**src/rtl/burst_rr_scheduler_if.sv**
```systemverilog
// Requester/scheduler handshake bundle for burst_rr_scheduler.
// The master side drives requests and beat qualifiers; the slave side is the scheduler.
interface burst_rr_scheduler_if #(
    parameter int PORTS     = 4,
    parameter int MAX_BURST = 8
);
    localparam int IDX_W = $clog2(PORTS);
    localparam int CNT_W = $clog2(MAX_BURST + 1);

    logic [PORTS-1:0] i_req_vec;
    logic             i_ready;
    logic             i_last;
    logic [PORTS-1:0] o_grant_vec;
    logic [IDX_W-1:0] o_grant_idx;
    logic             o_grant_valid;
    logic [CNT_W-1:0] o_beat_cnt;
    logic             o_preempt;

    modport master (
        output i_req_vec, i_ready, i_last,
        input  o_grant_vec, o_grant_idx, o_grant_valid, o_beat_cnt, o_preempt
    );

    modport slave (
        input  i_req_vec, i_ready, i_last,
        output o_grant_vec, o_grant_idx, o_grant_valid, o_beat_cnt, o_preempt
    );
endinterface

```
**src/rtl/burst_rr_scheduler.sv**
```systemverilog
// Burst-granular round-robin scheduler: one port owns the resource until it releases,
// signals last, or exhausts its MAX_BURST quota; one idle cycle separates grants.
module burst_rr_scheduler #(
    parameter int PORTS     = 4,
    parameter int MAX_BURST = 8
) (
    input logic                i_clk,
    input logic                i_rstn,
    burst_rr_scheduler_if.slave bus
);
    localparam int IDX_W = $clog2(PORTS);
    localparam int CNT_W = $clog2(MAX_BURST + 1);

    localparam logic [0:0] S_IDLE  = 1'b0;
    localparam logic [0:0] S_GRANT = 1'b1;

    logic [0:0]       r_state;
    logic [PORTS-1:0] r_grant_vec;
    logic [IDX_W-1:0] r_grant_idx;
    logic             r_grant_valid;
    logic [CNT_W-1:0] r_beat_cnt;
    logic             r_preempt;
    logic [IDX_W-1:0] r_last_idx;

    logic             arb_found;
    logic [IDX_W-1:0] arb_idx;
    logic [IDX_W-1:0] cand;
    logic             own_req;
    logic             beat;
    logic             at_quota;
    logic             grant_end;
    logic             preempt_nxt;

    // Scan downward in rotation distance so the nearest requester after r_last_idx wins.
    always_comb begin
        arb_found = 1'b0;
        arb_idx   = '0;
        cand      = '0;
        for (int k = PORTS; k >= 1; k--) begin
            cand = IDX_W'((int'(r_last_idx) + k) % PORTS);
            if (bus.i_req_vec[cand]) begin
                arb_found = 1'b1;
                arb_idx   = cand;
            end
        end
    end

    assign own_req     = bus.i_req_vec[r_grant_idx];
    assign beat        = r_grant_valid & own_req & bus.i_ready;
    assign at_quota    = (r_beat_cnt == CNT_W'(MAX_BURST - 1));
    assign grant_end   = !own_req | (beat & bus.i_last) | (beat & at_quota);
    // A last beat that coincides with the quota is a normal finish, not a preemption.
    assign preempt_nxt = beat & at_quota & !bus.i_last;

    always_ff @(posedge i_clk) begin
        if (!i_rstn) begin
            r_state       <= S_IDLE;
            r_grant_vec   <= '0;
            r_grant_idx   <= '0;
            r_grant_valid <= 1'b0;
            r_beat_cnt    <= '0;
            r_preempt     <= 1'b0;
            r_last_idx    <= IDX_W'(PORTS - 1);
        end else begin
            r_preempt <= 1'b0;
            case (r_state)
                S_IDLE: begin
                    if (arb_found) begin
                        r_state       <= S_GRANT;
                        r_grant_vec   <= {{(PORTS-1){1'b0}}, 1'b1} << arb_idx;
                        r_grant_idx   <= arb_idx;
                        r_grant_valid <= 1'b1;
                        r_beat_cnt    <= '0;
                    end
                end
                S_GRANT: begin
                    if (grant_end) begin
                        r_state       <= S_IDLE;
                        r_grant_vec   <= '0;
                        r_grant_idx   <= '0;
                        r_grant_valid <= 1'b0;
                        r_beat_cnt    <= '0;
                        r_last_idx    <= r_grant_idx;
                        r_preempt     <= preempt_nxt;
                    end else if (beat) begin
                        r_beat_cnt <= r_beat_cnt + 1'b1;
                    end
                end
                default: r_state <= S_IDLE;
            endcase
        end
    end

    assign bus.o_grant_vec   = r_grant_vec;
    assign bus.o_grant_idx   = r_grant_idx;
    assign bus.o_grant_valid = r_grant_valid;
    assign bus.o_beat_cnt    = r_beat_cnt;
    assign bus.o_preempt     = r_preempt;
endmodule

```
**src/flat_wrapper.sv**
```systemverilog
// flat-port wrapper written by rule: the top's interface ports become plain ports
module burst_rr_scheduler_flat 
#(
    parameter int PORTS     = 4,
    parameter int MAX_BURST = 8
)
  (i_clk, i_rstn, bus_i_req_vec, bus_i_ready, bus_i_last, bus_o_grant_vec, bus_o_grant_idx, bus_o_grant_valid, bus_o_beat_cnt, bus_o_preempt);
  burst_rr_scheduler_if #(.PORTS(PORTS), .MAX_BURST(MAX_BURST)) bus_i ();
  input logic i_clk;
  input logic i_rstn;
  input wire logic [$bits(bus_i.i_req_vec)-1:0] bus_i_req_vec;
  input wire logic [$bits(bus_i.i_ready)-1:0] bus_i_ready;
  input wire logic [$bits(bus_i.i_last)-1:0] bus_i_last;
  output wire logic [$bits(bus_i.o_grant_vec)-1:0] bus_o_grant_vec;
  output wire logic [$bits(bus_i.o_grant_idx)-1:0] bus_o_grant_idx;
  output wire logic [$bits(bus_i.o_grant_valid)-1:0] bus_o_grant_valid;
  output wire logic [$bits(bus_i.o_beat_cnt)-1:0] bus_o_beat_cnt;
  output wire logic [$bits(bus_i.o_preempt)-1:0] bus_o_preempt;
  assign bus_i.i_req_vec = bus_i_req_vec;
  assign bus_i.i_ready = bus_i_ready;
  assign bus_i.i_last = bus_i_last;
  assign bus_o_grant_vec = bus_i.o_grant_vec;
  assign bus_o_grant_idx = bus_i.o_grant_idx;
  assign bus_o_grant_valid = bus_i.o_grant_valid;
  assign bus_o_beat_cnt = bus_i.o_beat_cnt;
  assign bus_o_preempt = bus_i.o_preempt;
  burst_rr_scheduler #(.PORTS(PORTS), .MAX_BURST(MAX_BURST)) u_core (.i_clk(i_clk), .i_rstn(i_rstn), .bus(bus_i));
endmodule
```
**config.mk**
```make
export PLATFORM = ihp-sg13g2
export DESIGN_NAME = burst_rr_scheduler_flat
export DESIGN_NICKNAME = d
export VERILOG_FILES = /design/src/rtl/burst_rr_scheduler_if.sv /design/src/rtl/burst_rr_scheduler.sv /design/src/flat_wrapper.sv
export SDC_FILE = /design/constraint.sdc
export NUM_CORES = 1
export LEC_CHECK = 0
export BUFFER_PORTS_ARGS = -buffer_cell sg13g2_buf_2
export CORE_AREA = 25 25 88 91
export CTS_BUF_LIST = sg13g2_buf_8
export DETAILED_ROUTE_END_ITERATION = 12
export DIE_AREA = 0 0 113 116
export GPL_ROUTABILITY_DRIVEN = 1
export PLACE_DENSITY_LB_ADDON = 0.12
export SLEW_MARGIN = 20
export SYNTH_ARGS = -nofsm -noshare
export SYNTH_HDL_FRONTEND = slang
export SYNTH_SLANG_ARGS = --single-unit
```
**constraint.sdc**
```tcl
create_clock -name i_clk -period 1.5 [get_ports i_clk]
set_input_delay 0.075 -clock i_clk [delete_from_list [all_inputs] [get_ports i_clk]]
set_output_delay 0.075 -clock i_clk [all_outputs]
set_load 0.01 [all_outputs]
```
==> results of run 1 <==
[through the flow]
stage | setup slack [ns] | area, µm² | hold WS (ns)
final | 0.1928 | 1950 | 0.1732
after global placement | 0.2678 | 1827 | 0.2873
after detailed placement | 0.2220 | 1827 | 0.2907
after CTS | 0.2114 | 1950 | 0.1680
after floorplan | 0.3806 | 1647 | 0.2101
after global routing | 0.03472 | 1950 | 0.1746
[cell type report]
type / count / area (µm²)
Multi-Input combinational cell: 69 / 707.6
Tie cell: 15 / 108.9
Inverter: 16 / 87.09
Clock inverter: 1 / 5.443
Timing Repair Buffer: 21 / 188.7
Fill cell: 255 / 2059
Sequential cell: 15 / 734.8
Clock buffer: 5 / 117.9
[synthesized netlist by cell type (all sizes together)]
cell type / instances
inv: 16
dfrbpq: 15
nand2: 14
o21ai: 12
a21oi: 8
mux2: 5
nand3: 5
nor3: 4
and2: 3
nand2b: 3
nand3b: 3
a22oi: 2
nor2b: 2
nor4: 2
or2: 2
a21o: 1
and3: 1
buf: 1
mux4: 1
nor2: 1
tiehi: 1
[tightest hold or removal path, delay by kind of cell]
family,cells,cell delay (ns)
buffers and inverters,2,0.15
AOI/OAI and AO/OA,1,0.05
[kinds of logic after synthesis]
kind of cell | count (synthesis) | synth area share
and+or+nand+nor | 40 | 0.2289
AOI/OAI and AO/OA | 23 | 0.1432
buffers and inverters | 17 | 0.06221
DFF | 15 | 0.4754
muxes | 6 | 0.08568
other | 1 | 0.004695
[metal layers]
metal,GRT usage,wire length (µm)
Metal4,0.001055,101
Metal3,0.05459,1313
Metal5,0,0
Metal2,0.09072,1657
[flip-flops by register name (all words and copies together), names as in the netlist]
signal / flops
u_core.bus.o_grant_vec: 4
u_core.bus.o_grant_valid: 1
u_core.bus.o_preempt: 1
u_core.r_state: 1
u_core.r_last_idx: 2
u_core.bus.o_beat_cnt: 4
u_core.bus.o_grant_idx: 2
[report_power, final]
part / switching, mW / internal, mW
Clock: 0.111 / 0.246
Sequential: 0.0133 / 0.569
Combinational: 0.0661 / 0.0546
Total: 0.191 / 0.870
[path summary, 6_finish.rpt]
| check | startpoint | endpoint | slack [ns] | cells past startpoint |
|---|---|---|---|---|
| max | u_core.bus.o_beat_cnt[1]$_SDFFE_PN0P_ | u_core.bus.o_grant_idx[1]$_SDFFE_PN0P_ | 0.19 | 6 |
| min | i_rstn | u_core.bus.o_beat_cnt[0]$_SDFFE_PN0P_ | 0.17 | 3 |
| max reg2reg | u_core.bus.o_beat_cnt[1]$_SDFFE_PN0P_ | u_core.bus.o_grant_idx[1]$_SDFFE_PN0P_ | 0.19 | 6 |
| min reg2reg | u_core.bus.o_grant_vec[2]$_SDFFE_PN0P_ | u_core.bus.o_grant_vec[2]$_SDFFE_PN0P_ | 0.30 | 2 |
==> reports/results.md, run 1 <==
| Step | Result | Reported |
|:---|:---|:---|
| clocking | Total clock buffers created by CTS | 5 |
| floorplanning | Num rows | 17 |
| global route | Antenna violations before repair | 0 |
| placement | Detailed placement HPWL | 2557 µm |
| detailed routing | Number of detailed-route iterations in the first pass | 4 |
| cells and area | Area delta synth->final | 26.17% |
| clocking | Buffer levels on the longest clock path | 2 |
| detailed routing | Post-route antenna net violation count | 0 |
| detailed routing | Initial DRC Count | 38 |
| global route | First-pass GRT wire length | 4932 µm |
| floorplanning | Num tapcells | 0 |
| timing | Post-Route Skew | 0.001783 ns |
| cells and area | Final design utilization | 0.4864 |
| clocking | Setup repair bufs after CTS | 0 |
| synth | Avg Synthesized Cell Area | 15.16 µm² |
| synth | Synthesized instance count | 102 |
| floorplanning | Core area | 4010 µm² |
| floorplanning | Initial core utilization | 0.3855 |
| clocking | CTS tree | done |
| global route | Final global-route overflow total | 0 |
| clocking | Clock latency on the worst-skew pair | 0.14 ns |
| global route | Total Routing Usage GR | 0.03569 |
| clocking | Cts hold-fix bufs | 0 |
| worst setup path | Nature of the critical path endpoint | register |
| synth | Number of warnings printed during yosys synthesis | 1 |
| detailed routing | DRC Markers | 0 |
| cells and area | Top library cells by usage in the layout, fill and taps aside | buf_2 (20), inv_1 (17), dfrbpq_1 (15), tiehi (15), nand2_1 (14) |
| clocking | H-tree depth reported by CTS | 2 |
| worst setup path | Kind of cell adding the most delay to the critical path | compound AO/OA/AOI/OAI gates |
| timing | Final setup TNS | 0 ns |
| placement | GP Congestion | 0.5031 |
| worst setup path | Setup Crit Path Kind | register to register |
| synth | Dominant cells by area after synthesis | dfrbpq_1 (48%), o21ai_1 (7.0%), nand2_1 (6.6%), inv_1 (5.6%), a21oi_1 (4.1%) |
| cells and area | Fraction of layout cells with a size suffix above 1 | 0.1972 |
| timing | Setup repair after global routing missed its margin | no |
| power and ir drop | Power density over the cells | 543.8 nW/µm² |
| placement | Number of placed instances, taps included | 136 |
| timing | Hold Vio Cnt, Final | 0 |
| synth | Fraction of post-synthesis cell area in the top cell type by area | 0.4754 |
| worst setup path | Worst path cell trace | nand3_1 -> o21ai_1 -> a21oi_2 -> o21ai_1 -> buf_2 -> o21ai_1 |
| synth | Post-synthesis instance area | 1546 µm² |
| timing | Final critical-path required period | 1.307 ns |
| floorplanning | Vertical die dimension | 116 µm |
| worst setup path | Critical Path Source Type | register |
| clocking | CTS resizes | 0 |
| detailed routing | Overall via count from detail_route | 764 |
| global route | Maximum number of pins on one net before global-route repair | 9 |
| flow run | Maximum Capacitance Violations | 0 |
| clocking | Clock Root Buffer | buf_8 |
| synth | Portion of the post-synthesis area used by sequential elements | 0.4754 |
| floorplanning | Die X | 113 µm |
| power and ir drop | Worst VDD drop | 3.941 mV |
| worst setup path | Slowest Stage Delay on Critical Path | 0.23 ns |
| global route | Vias in the first global route | 768 |
| worst setup path | Bufs and invs on worst path | 1 |
| timing | Final cycle utilization of the critical path | 0.8714 |
| status | Outcome | completed |
| cells and area | Leading cell type in the layout, fill and taps excluded | buf_2 |
| timing | Count of final setup violators | 0 |
| timing | Number of max-fanout violations in the final report | 0 |
| cells and area | Post-layout instance count excluding filler cells | 142 |
| synth | Unique masters post-synth | 23 |
| timing | Final Max Tran Viols | 0 |
| cells and area | Net count reported at finish | 151 |
| cells and area | Number of antenna cells inserted | 0 |
| worst setup path | Data arrival time of the critical path | 1.32 ns |
| clocking | Total number of clock tree sinks | 15 |
| timing | Slew margin rel. | 0.8908 |
| floorplanning | Area enclosed by the die boundary | 13,110 µm² |
| timing | Slew at the pin closest to its max-slew limit | 0.2739 ns |
| min path | Path category of the worst min-delay check | input port to register |
| placement | Port-buffer cells | 19 |
| detailed routing | Total Wirelength | 3072 µm |
| power and ir drop | Overall power after layout | 1.061 mW |
| clocking | Clock transition at the registers of the reported paths | 0.02 ns |
| worst setup path | CP Max Fanout | 5 |
| floorplanning | Number of primary I/O pins | 20 |
| synth | Total of flip-flops plus latches after synthesis | 15 |
| power and ir drop | Cell leakage power | 134.7 nW |
| worst setup path | Cell repeated most along the worst path | o21ai_1 |
| worst setup path | Required @ worst endpoint | 1.52 ns |
| timing | Max Freq | 0.7650 GHz |
| detailed routing | Detailed-route vias per instance | 5.380 |
| worst setup path | Max stage delay cell, worst path | dfrbpq_1 |
| detailed routing | Final routed wire length divided by cell count | 21.63 µm |
| synth | Leading area contributor after synthesis | dfrbpq_1 |
Note: power is estimated with default switching activity, not from simulation.
==> inputs of run 2 (changes only) <==
--- a/config.mk
+++ b/config.mk
@@ -5,13 +5,14 @@
 export SDC_FILE = /design/constraint.sdc
 export NUM_CORES = 1
 export LEC_CHECK = 0
-export BUFFER_PORTS_ARGS = -buffer_cell sg13g2_buf_2
+export BUFFER_PORTS_ARGS = -buffer_cell sg13g2_buf_4
 export CORE_AREA = 25 25 88 91
 export CTS_BUF_LIST = sg13g2_buf_8
 export DETAILED_ROUTE_END_ITERATION = 12
 export DIE_AREA = 0 0 113 116
 export GPL_ROUTABILITY_DRIVEN = 1
 export PLACE_DENSITY_LB_ADDON = 0.12
+export REMOVE_ABC_BUFFERS = 1
 export SLEW_MARGIN = 20
 export SYNTH_ARGS = -nofsm -noshare
 export SYNTH_HDL_FRONTEND = slang
==> reports/results.md, run 2 (synthesis results as in run 1) <==
| Step | Result | Reported | Delta |
|:---|:---|:---|:---|
| global route | Antenna violations before repair | 0 | unchanged |
| detailed routing | DRC Markers | 0 | unchanged |
| placement | GP Congestion | 0.5054 | +0.46% |
| placement | Port-buffer cells | 19 | unchanged |
| clocking | CTS tree | done |  |
| placement | Total cell area at the placement stage | 1929 µm² | +5.6% |
| worst setup path | Nature of the critical path endpoint | register |  |
| worst setup path | Critical Path Source Type | register |  |
| floorplanning | Num rows | 17 | unchanged |
| placement | Detailed placement HPWL | 2444 µm | -4.4% |
| timing | Final Max Tran Viols | 0 | unchanged |
| clocking | Clock latency on the worst-skew pair | 0.14 ns | about the same |
| cells and area | Fraction of layout cells with a size suffix above 1 | 0.1901 | -0.007042 |
| detailed routing | Detailed-route vias per instance | 5.408 | +0.52% |
| power and ir drop | Overall power after layout | 1.073 mW | +1.1% |
| min path | Worst hold path cell count | 3 | unchanged |
| power and ir drop | Portion of total power attributed to the clock network | 0.336 | -0.002 |
| worst setup path | Depth of the most critical reg-to-reg path | 6 | unchanged |
| cells and area | Leading cell type in the layout, fill and taps excluded | buf_4 |  |
| worst setup path | Cell repeated most along the worst path | o21ai_1 |  |
| detailed routing | Overall via count from detail_route | 768 | +0.52% |
| power and ir drop | Sw Ratio | 0.1798 | about the same |
| power and ir drop | Power density over the cells | 522.8 nW/µm² | -3.9% |
| clocking | Total number of clock tree sinks | 15 | unchanged |
| clocking | Setup repair bufs after CTS | 0 | unchanged |
| clocking | Clock Root Buffer | buf_8 |  |
| timing | Hold Vio Cnt, Final | 0 | unchanged |
| global route | First-pass GRT wire length | 4917 µm | -0.30% |
| floorplanning | Vertical die dimension | 116 µm | unchanged |
| worst setup path | Max stage delay cell, worst path | dfrbpq_1 |  |
| worst setup path | CP Max Fanout | 7 | +2 |
| clocking | Total clock buffers created by CTS | 5 | unchanged |
| worst setup path | Setup Crit Path Kind | register to register |  |
| detailed routing | Post-route antenna net violation count | 0 | unchanged |
| timing | Worst Slack Setup Final | 0.2759 ns | +0.08308 ns |
| worst setup path | Beginning of the worst register-to-register path | u_core.bus.o_beat_cnt[0]$_SDFFE_PN0P_ |  |
| timing | Final cycle utilization of the critical path | 0.8161 | -0.05538 |
| worst setup path | Data arrival time of the critical path | 1.24 ns | -0.08 ns |
| placement | Number of placed instances, taps included | 136 | unchanged |
| worst setup path | Required @ worst endpoint | 1.52 ns | about the same |
| clocking | Buffer levels on the longest clock path | 2 | unchanged |
| cells and area | Sequential cell area | 734.8 µm² | unchanged |
| worst setup path | Bufs and invs on worst path | 1 | unchanged |
| timing | Slew at the pin closest to its max-slew limit | 0.2849 ns | +0.01102 ns |
| flow run | Maximum Capacitance Violations | 0 | unchanged |
| min path | HP Start | i_rstn |  |
| floorplanning | Num tapcells | 0 | unchanged |
| cells and area | Top library cells by usage in the layout, fill and taps aside | buf_4 (19), inv_1 (17), dfrbpq_1 (15), tiehi (15), nand2_1 (14) |  |
| timing | Max Freq | 0.8169 GHz | +6.8% |
| floorplanning | Core area | 4010 µm² | unchanged |
| power and ir drop | Cell-internal power | 879.8 µW | +1.2% |
| floorplanning | Initial core utilization | 0.3855 | unchanged |
| timing | Final critical-path required period | 1.224 ns | -0.08308 ns |
| placement | Setup WS pre-CTS | 0.2811 ns | +0.05909 ns |
| cells and area | Number of fillers in the final layout | 243 | -4.7% |
| timing | Count of final setup violators | 0 | unchanged |
| status | Outcome | completed |  |
| power and ir drop | Proportion of power drawn by combinational gates | 0.120 | +0.006 |
| global route | Total Routing Usage GR | 0.03593 | +0.0002348 |
| cells and area | Non-Filler Cell Area, Final | 2052 µm² | +5.2% |
| min path | Path category of the worst min-delay check | input port to register |  |
| timing | Post-Route Skew | 0.001745 ns | -0.00003845 ns |
| detailed routing | Total Wirelength | 3052 µm | -0.65% |
| detailed routing | Final routed wire length divided by cell count | 21.49 µm | -0.65% |
| floorplanning | Number of primary I/O pins | 20 | unchanged |
| cells and area | Post-layout instance count excluding filler cells | 142 | unchanged |
| clocking | Clock transition at the registers of the reported paths | 0.02 ns | about the same |
| cells and area | Number of antenna cells inserted | 0 | unchanged |
| global route | Maximum number of pins on one net before global-route repair | 9 | unchanged |
| timing | Number of max-fanout violations in the final report | 0 | unchanged |
| cells and area | Net count reported at finish | 151 | unchanged |
| timing | Slew margin rel. | 0.8864 | -0.004395 |
| power and ir drop | Total net switching power | 192.8 µW | +1.0% |
| floorplanning | Area enclosed by the die boundary | 13,110 µm² | unchanged |
| timing | Setup repair after global routing missed its margin | no |  |
| min path | Hold worst-path end | u_core.bus.o_beat_cnt[0]$_SDFFE_PN0P_ |  |
| cells and area | Area delta synth->final | 32.75% |  |
| power and ir drop | Worst VDD drop | 3.828 mV | -2.9% |
| detailed routing | Number of detailed-route iterations in the first pass | 4 | unchanged |
| clocking | Cts hold-fix bufs | 0 | unchanged |
| detailed routing | Initial DRC Count | 42 | +11% |
| floorplanning | Die X | 113 µm | unchanged |
| global route | Final global-route overflow total | 0 | unchanged |
| worst setup path | Slowest Stage Delay on Critical Path | 0.23 ns | about the same |
| timing | Worst hold margin | 0.1689 ns | -0.004374 ns |
| clocking | H-tree depth reported by CTS | 2 | unchanged |
| power and ir drop | Cell leakage power | 132.4 nW | -1.8% |
| clocking | CTS resizes | 0 | unchanged |
| cells and area | Footprint of the multi-input gates | 707.6 µm² | unchanged |
| worst setup path | Register-to-Register Setup Slack | 0.28 ns | +0.08 ns |
| global route | Vias in the first global route | 762 | -0.78% |
| worst setup path | Kind of cell adding the most delay to the critical path | compound AO/OA/AOI/OAI gates |  |
| worst setup path | R2r endpoint | u_core.bus.o_grant_vec[1]$_SDFFE_PN0P_ |  |
| cells and area | Final design utilization | 0.5118 | +0.02534 |
| worst setup path | Worst path cell trace | nand3_1 -> o21ai_1 -> a21oi_2 -> o21ai_1 -> buf_1 -> o21ai_1 |  |
| power and ir drop | Part of the total power dissipated in sequential elements | 0.544 | -0.005 |
| timing | Final setup TNS | 0 ns | unchanged |
[run 2: cell type report]
type | count | share of cell area
Clock inverter | 1 | 0.002653
Sequential cell | 15 | 0.3581
Timing Repair Buffer | 21 | 0.1415
Inverter | 16 | 0.04244
Multi-Input combinational cell | 69 | 0.3448
Clock buffer | 5 | 0.05747
Tie cell | 15 | 0.05305
[run 2: how the worst max path moves through the flow]
stage                                                      start                                endpoint  slack (ns)  depth (start not counted)
after global routing       u_core.bus.o_beat_cnt[0]$_SDFFE_PN0P_   u_core.bus.o_grant_valid$_SDFFE_PN0P_        0.16                          6
final                      u_core.bus.o_beat_cnt[0]$_SDFFE_PN0P_  u_core.bus.o_grant_vec[1]$_SDFFE_PN0P_        0.28                          6
after CTS                  u_core.bus.o_beat_cnt[0]$_SDFFE_PN0P_   u_core.bus.o_grant_valid$_SDFFE_PN0P_        0.27                          6
after detailed placement   u_core.bus.o_beat_cnt[0]$_SDFFE_PN0P_  u_core.bus.o_grant_vec[1]$_SDFFE_PN0P_        0.28                          6
after global placement     u_core.bus.o_beat_cnt[0]$_SDFFE_PN0P_   u_core.bus.o_grant_valid$_SDFFE_PN0P_        0.31                          6
after floorplan           u_core.bus.o_grant_idx[0]$_SDFFE_PN0P_  u_core.bus.o_grant_idx[0]$_SDFFE_PN0P_        0.38                          5
[run 2: per-layer routing]
metal / wire length [µm] / vias to the layer above / track usage
Metal1: - / 423 / -
Metal2: 1694 / 329 / 0.09142
Metal5: 0 / - / 0
Metal4: 46 / 0 / 0
Metal3: 1311 / 16 / 0.05571
[run 2: worst min-delay path, delay by kind of cell]
family          cells  cell delay [ns]
buf+inv             2             0.15
compound gates      1             0.05
[run 2: power groups by stage]
stage / Combinational, mW / Sequential [mW] / Clock, mW
finish: 0.129 / 0.583 / 0.360
floorplan: 0.0754 / 0.587 / 0
CTS: 0.131 / 0.584 / 0.370
global placement: 0.129 / 0.586 / 0
detailed placement: 0.129 / 0.588 / 0
global route: 0.145 / 0.587 / 0.396
==> inputs of run 3 (changes only) <==
==> constraint.sdc (replaced) <==
create_clock -name i_clk -period 1.01 [get_ports i_clk]
set_input_delay 0.0505 -clock i_clk [delete_from_list [all_inputs] [get_ports i_clk]]
set_output_delay 0.0505 -clock i_clk [all_outputs]
set_load 0.01 [all_outputs]
==> reports/results.md, run 3 (synthesis results as in run 1) <==
| Step | Result | Reported | Delta |
|:---|:---|:---|:---|
| status | Outcome | finished with violations |  |
| status | Violated checks | setup timing |  |
| floorplanning | Num rows | 17 | unchanged |
| timing | Final Max Tran Viols | 0 | unchanged |
| clocking | CTS tree | done |  |
| floorplanning | Area enclosed by the die boundary | 13,110 µm² | unchanged |
| clocking | Total number of clock tree sinks | 15 | unchanged |
| clocking | H-tree depth reported by CTS | 2 | unchanged |
| detailed routing | Wire length on Metal3 | 1385 µm | +5.6% |
| worst setup path | Beginning of the worst register-to-register path | u_core.bus.o_grant_idx[0]$_SDFFE_PN0P_ |  |
| clocking | Cts hold-fix bufs | 0 | unchanged |
| floorplanning | Core area | 4010 µm² | unchanged |
| worst setup path | CP Max Fanout | 4 | -3 |
| floorplanning | Number of primary I/O pins | 20 | unchanged |
| worst setup path | Setup Crit Path Kind | register to register |  |
| global route | Final global-route overflow total | 0 | unchanged |
| timing | Max Freq | 0.9454 GHz | +16% |
| flow run | Maximum Capacitance Violations | 0 | unchanged |
| timing | Number of max-fanout violations in the final report | 0 | unchanged |
| global route | Antenna violations before repair | 0 | unchanged |
| clocking | Clock latency on the worst-skew pair | 0.14 ns | about the same |
| timing | Final critical-path required period | 1.058 ns | -0.1664 ns |
| cells and area | Number of fillers in the final layout | 233 | -4.1% |
| timing | Slew margin rel. | 0.8956 | +0.009253 |
| cells and area | Sequential cell area | 736.6 µm² | +0.25% |
| clocking | Buffer levels on the longest clock path | 2 | unchanged |
| timing | Setup repair after global routing missed its margin | yes |  |
| cells and area | Leading cell type in the layout, fill and taps excluded | buf_4 |  |
| global route | Vias in the first global route | 864 | +13% |
| floorplanning | Vertical die dimension | 116 µm | unchanged |
| floorplanning | Num tapcells | 0 | unchanged |
| power and ir drop | Overall power after layout | 1.632 mW | +52% |
| worst setup path | Nature of the critical path endpoint | register |  |
| cells and area | Top library cells by usage in the layout, fill and taps aside | buf_4 (19), inv_1 (17), tiehi (15) |  |
| floorplanning | Die X | 113 µm | unchanged |
| floorplanning | Initial core utilization | 0.3855 | unchanged |
| detailed routing | Overall via count from detail_route | 840 | +9.4% |
| power and ir drop | Worst VDD drop | 7.395 mV | +93% |
| worst setup path | Data arrival time of the critical path | 1.06 ns | -0.18 ns |
| placement | GP Congestion | 0.4969 | -1.7% |
| detailed routing | Number of detailed-route iterations in the first pass | 4 | unchanged |
| timing | Slew at the pin closest to its max-slew limit | 0.2617 ns | -0.02320 ns |
| min path | Path category of the worst min-delay check | input port to register |  |
| timing | Worst Slack Setup Final | -0.04770 ns | -0.3236 ns |
| global route | Total Routing Usage GR | 0.03695 | +0.001018 |
| clocking | Clock Root Buffer | buf_8 |  |
| min path | HP Start | bus_i_last |  |
| cells and area | Area delta synth->final | 44.84% |  |
| timing | Count of final setup violators | 6 | +6 |
| worst setup path | Required @ worst endpoint | 1.01 ns | -0.51 ns |
| power and ir drop | Power density over the cells | 728.8 nW/µm² | +39% |
| detailed routing | Metal4 routed wirelength | 54 µm | +17% |
| clocking | Total clock buffers created by CTS | 5 | unchanged |
| timing | Final cycle utilization of the critical path | 1.047 | +0.2312 |
| cells and area | Fraction of layout cells with a size suffix above 1 | 0.2453 | +0.05514 |
| placement | Detailed placement HPWL | 2535 µm | +3.7% |
| global route | Maximum number of pins on one net before global-route repair | 9 | unchanged |
| placement | Setup WS pre-CTS | -0.1207 ns | -0.4018 ns |
| detailed routing | Total Wirelength | 3199 µm | +4.8% |
| worst setup path | Setup crit start | u_core.bus.o_grant_idx[0]$_SDFFE_PN0P_ |  |
| detailed routing | DRT Metal2 WL | 1758 µm | +3.8% |
| detailed routing | Final routed wire length divided by cell count | 20.12 µm | -6.4% |
| clocking | Clock transition at the registers of the reported paths | 0.02 ns | about the same |
| detailed routing | Post-route antenna net violation count | 0 | unchanged |
| cells and area | Number of antenna cells inserted | 0 | unchanged |
| timing | Hold Vio Cnt, Final | 0 | unchanged |
| timing | Post-Route Skew | 0.001606 ns | -0.0001389 ns |
| worst setup path | Register-to-Register Setup Slack | -0.05 ns | -0.32 ns |
| detailed routing | DRC Markers | 0 | unchanged |
| power and ir drop | Cell leakage power | 123.6 nW | -6.6% |
| cells and area | Net count reported at finish | 168 | +11% |
| detailed routing | Detailed-route vias per instance | 5.283 | -2.3% |
| global route | First-pass GRT wire length | 5263 µm | +7.0% |
| placement | Port-buffer cells | 19 | unchanged |
| detailed routing | Initial DRC Count | 21 | -50% |
| cells and area | Footprint of the multi-input gates | 745.7 µm² | +5.4% |
| worst setup path | Critical Path Source Type | register |  |
==> run 3: changes by cell type in the layout (fill, tap and decap cells not counted), moves of 3 or more <==
cell	previous run	this run
buf_1	2	14
buf_2	0	4
a21oi_1	7	4
a21oi_2	1	4
nor3_1	4	1
nor3_2	0	3
==> run 3: path summary, 6_finish.rpt <==
check / to / cells after the start
worst max-delay path: u_core.bus.o_beat_cnt[1]$_SDFFE_PN0P_ / 6
worst min-delay path: u_core.bus.o_preempt$_SDFF_PN0_ / 3
worst max register to register: u_core.bus.o_beat_cnt[1]$_SDFFE_PN0P_ / 6
worst min register to register: u_core.bus.o_grant_vec[3]$_SDFFE_PN0P_ / 2
==> run 3: area by class of cell <==
class,count,area share
tie,15,0.04862
timing repair buffer,38,0.1953
clock buffer,5,0.05267
sequential,15,0.3290
multi-input combinational,69,0.3331
inverter,16,0.03890
clock inverter,1,0.002431
==> run 3: through the flow <==
| stage | setup TNS (ns) | std cells | hold slack [ns] | utilization | instance area (µm²) |
|---|---|---|---|---|---|
| 2_1_floorplan | -0.8584 | 115 | 0.1668 | - | 1638 |
| 3_3_place_gp | -0.4647 | 150 | 0.2777 | 0.5072 | 2034 |
| 3_5_place_dp | -0.6780 | 150 | 0.2800 | 0.5072 | 2034 |
| 4_1_cts | -0.07925 | 158 | 0.1400 | 0.5475 | 2195 |
| 5_1_grt | -1.100 | 159 | 0.1484 | 0.5584 | 2239 |
| 6_report | -0.1328 | 159 | 0.1449 | 0.5584 | 2239 |
==> run 3: critical path, cell delays in order, from the launching register on <==
cell	delay, ns
dfrbpq_2	0.21
buf_8	0.08
mux4_1	0.24
and2_1	0.11
a21oi_2	0.12
a21oi_1	0.06
o21ai_1	0.11
==> run 3: layer usage <==
| metal | track usage | vias up | share of wire |
|---|---|---|---|
| Metal5 | 0 | - | 0 |
| Metal3 | 0.05711 | 16 | 0.43 |
| Metal2 | 0.09423 | 366 | 0.55 |
| Metal4 | 0 | 0 | 0.017 |
| Metal1 | - | 458 | - |
==> run 3: timing repair <==
| action | in CTS | in global routing |
|---|---|---|
| gates cloned | 0 | 0 |
| gates resized for setup | 6 | 5 |
| pin swaps | 6 | 5 |
| hold endpoints to repair | 0 | 0 |
| setup buffers | 2 | 1 |
| setup endpoints to repair | 14 | 15 |
==> run 3: report_power, final <==
group / switching [mW] / internal (mW)
clock: 0.170 / 0.366
sequential: 0.0186 / 0.845
combinational: 0.112 / 0.119
total: 0.301 / 1.33
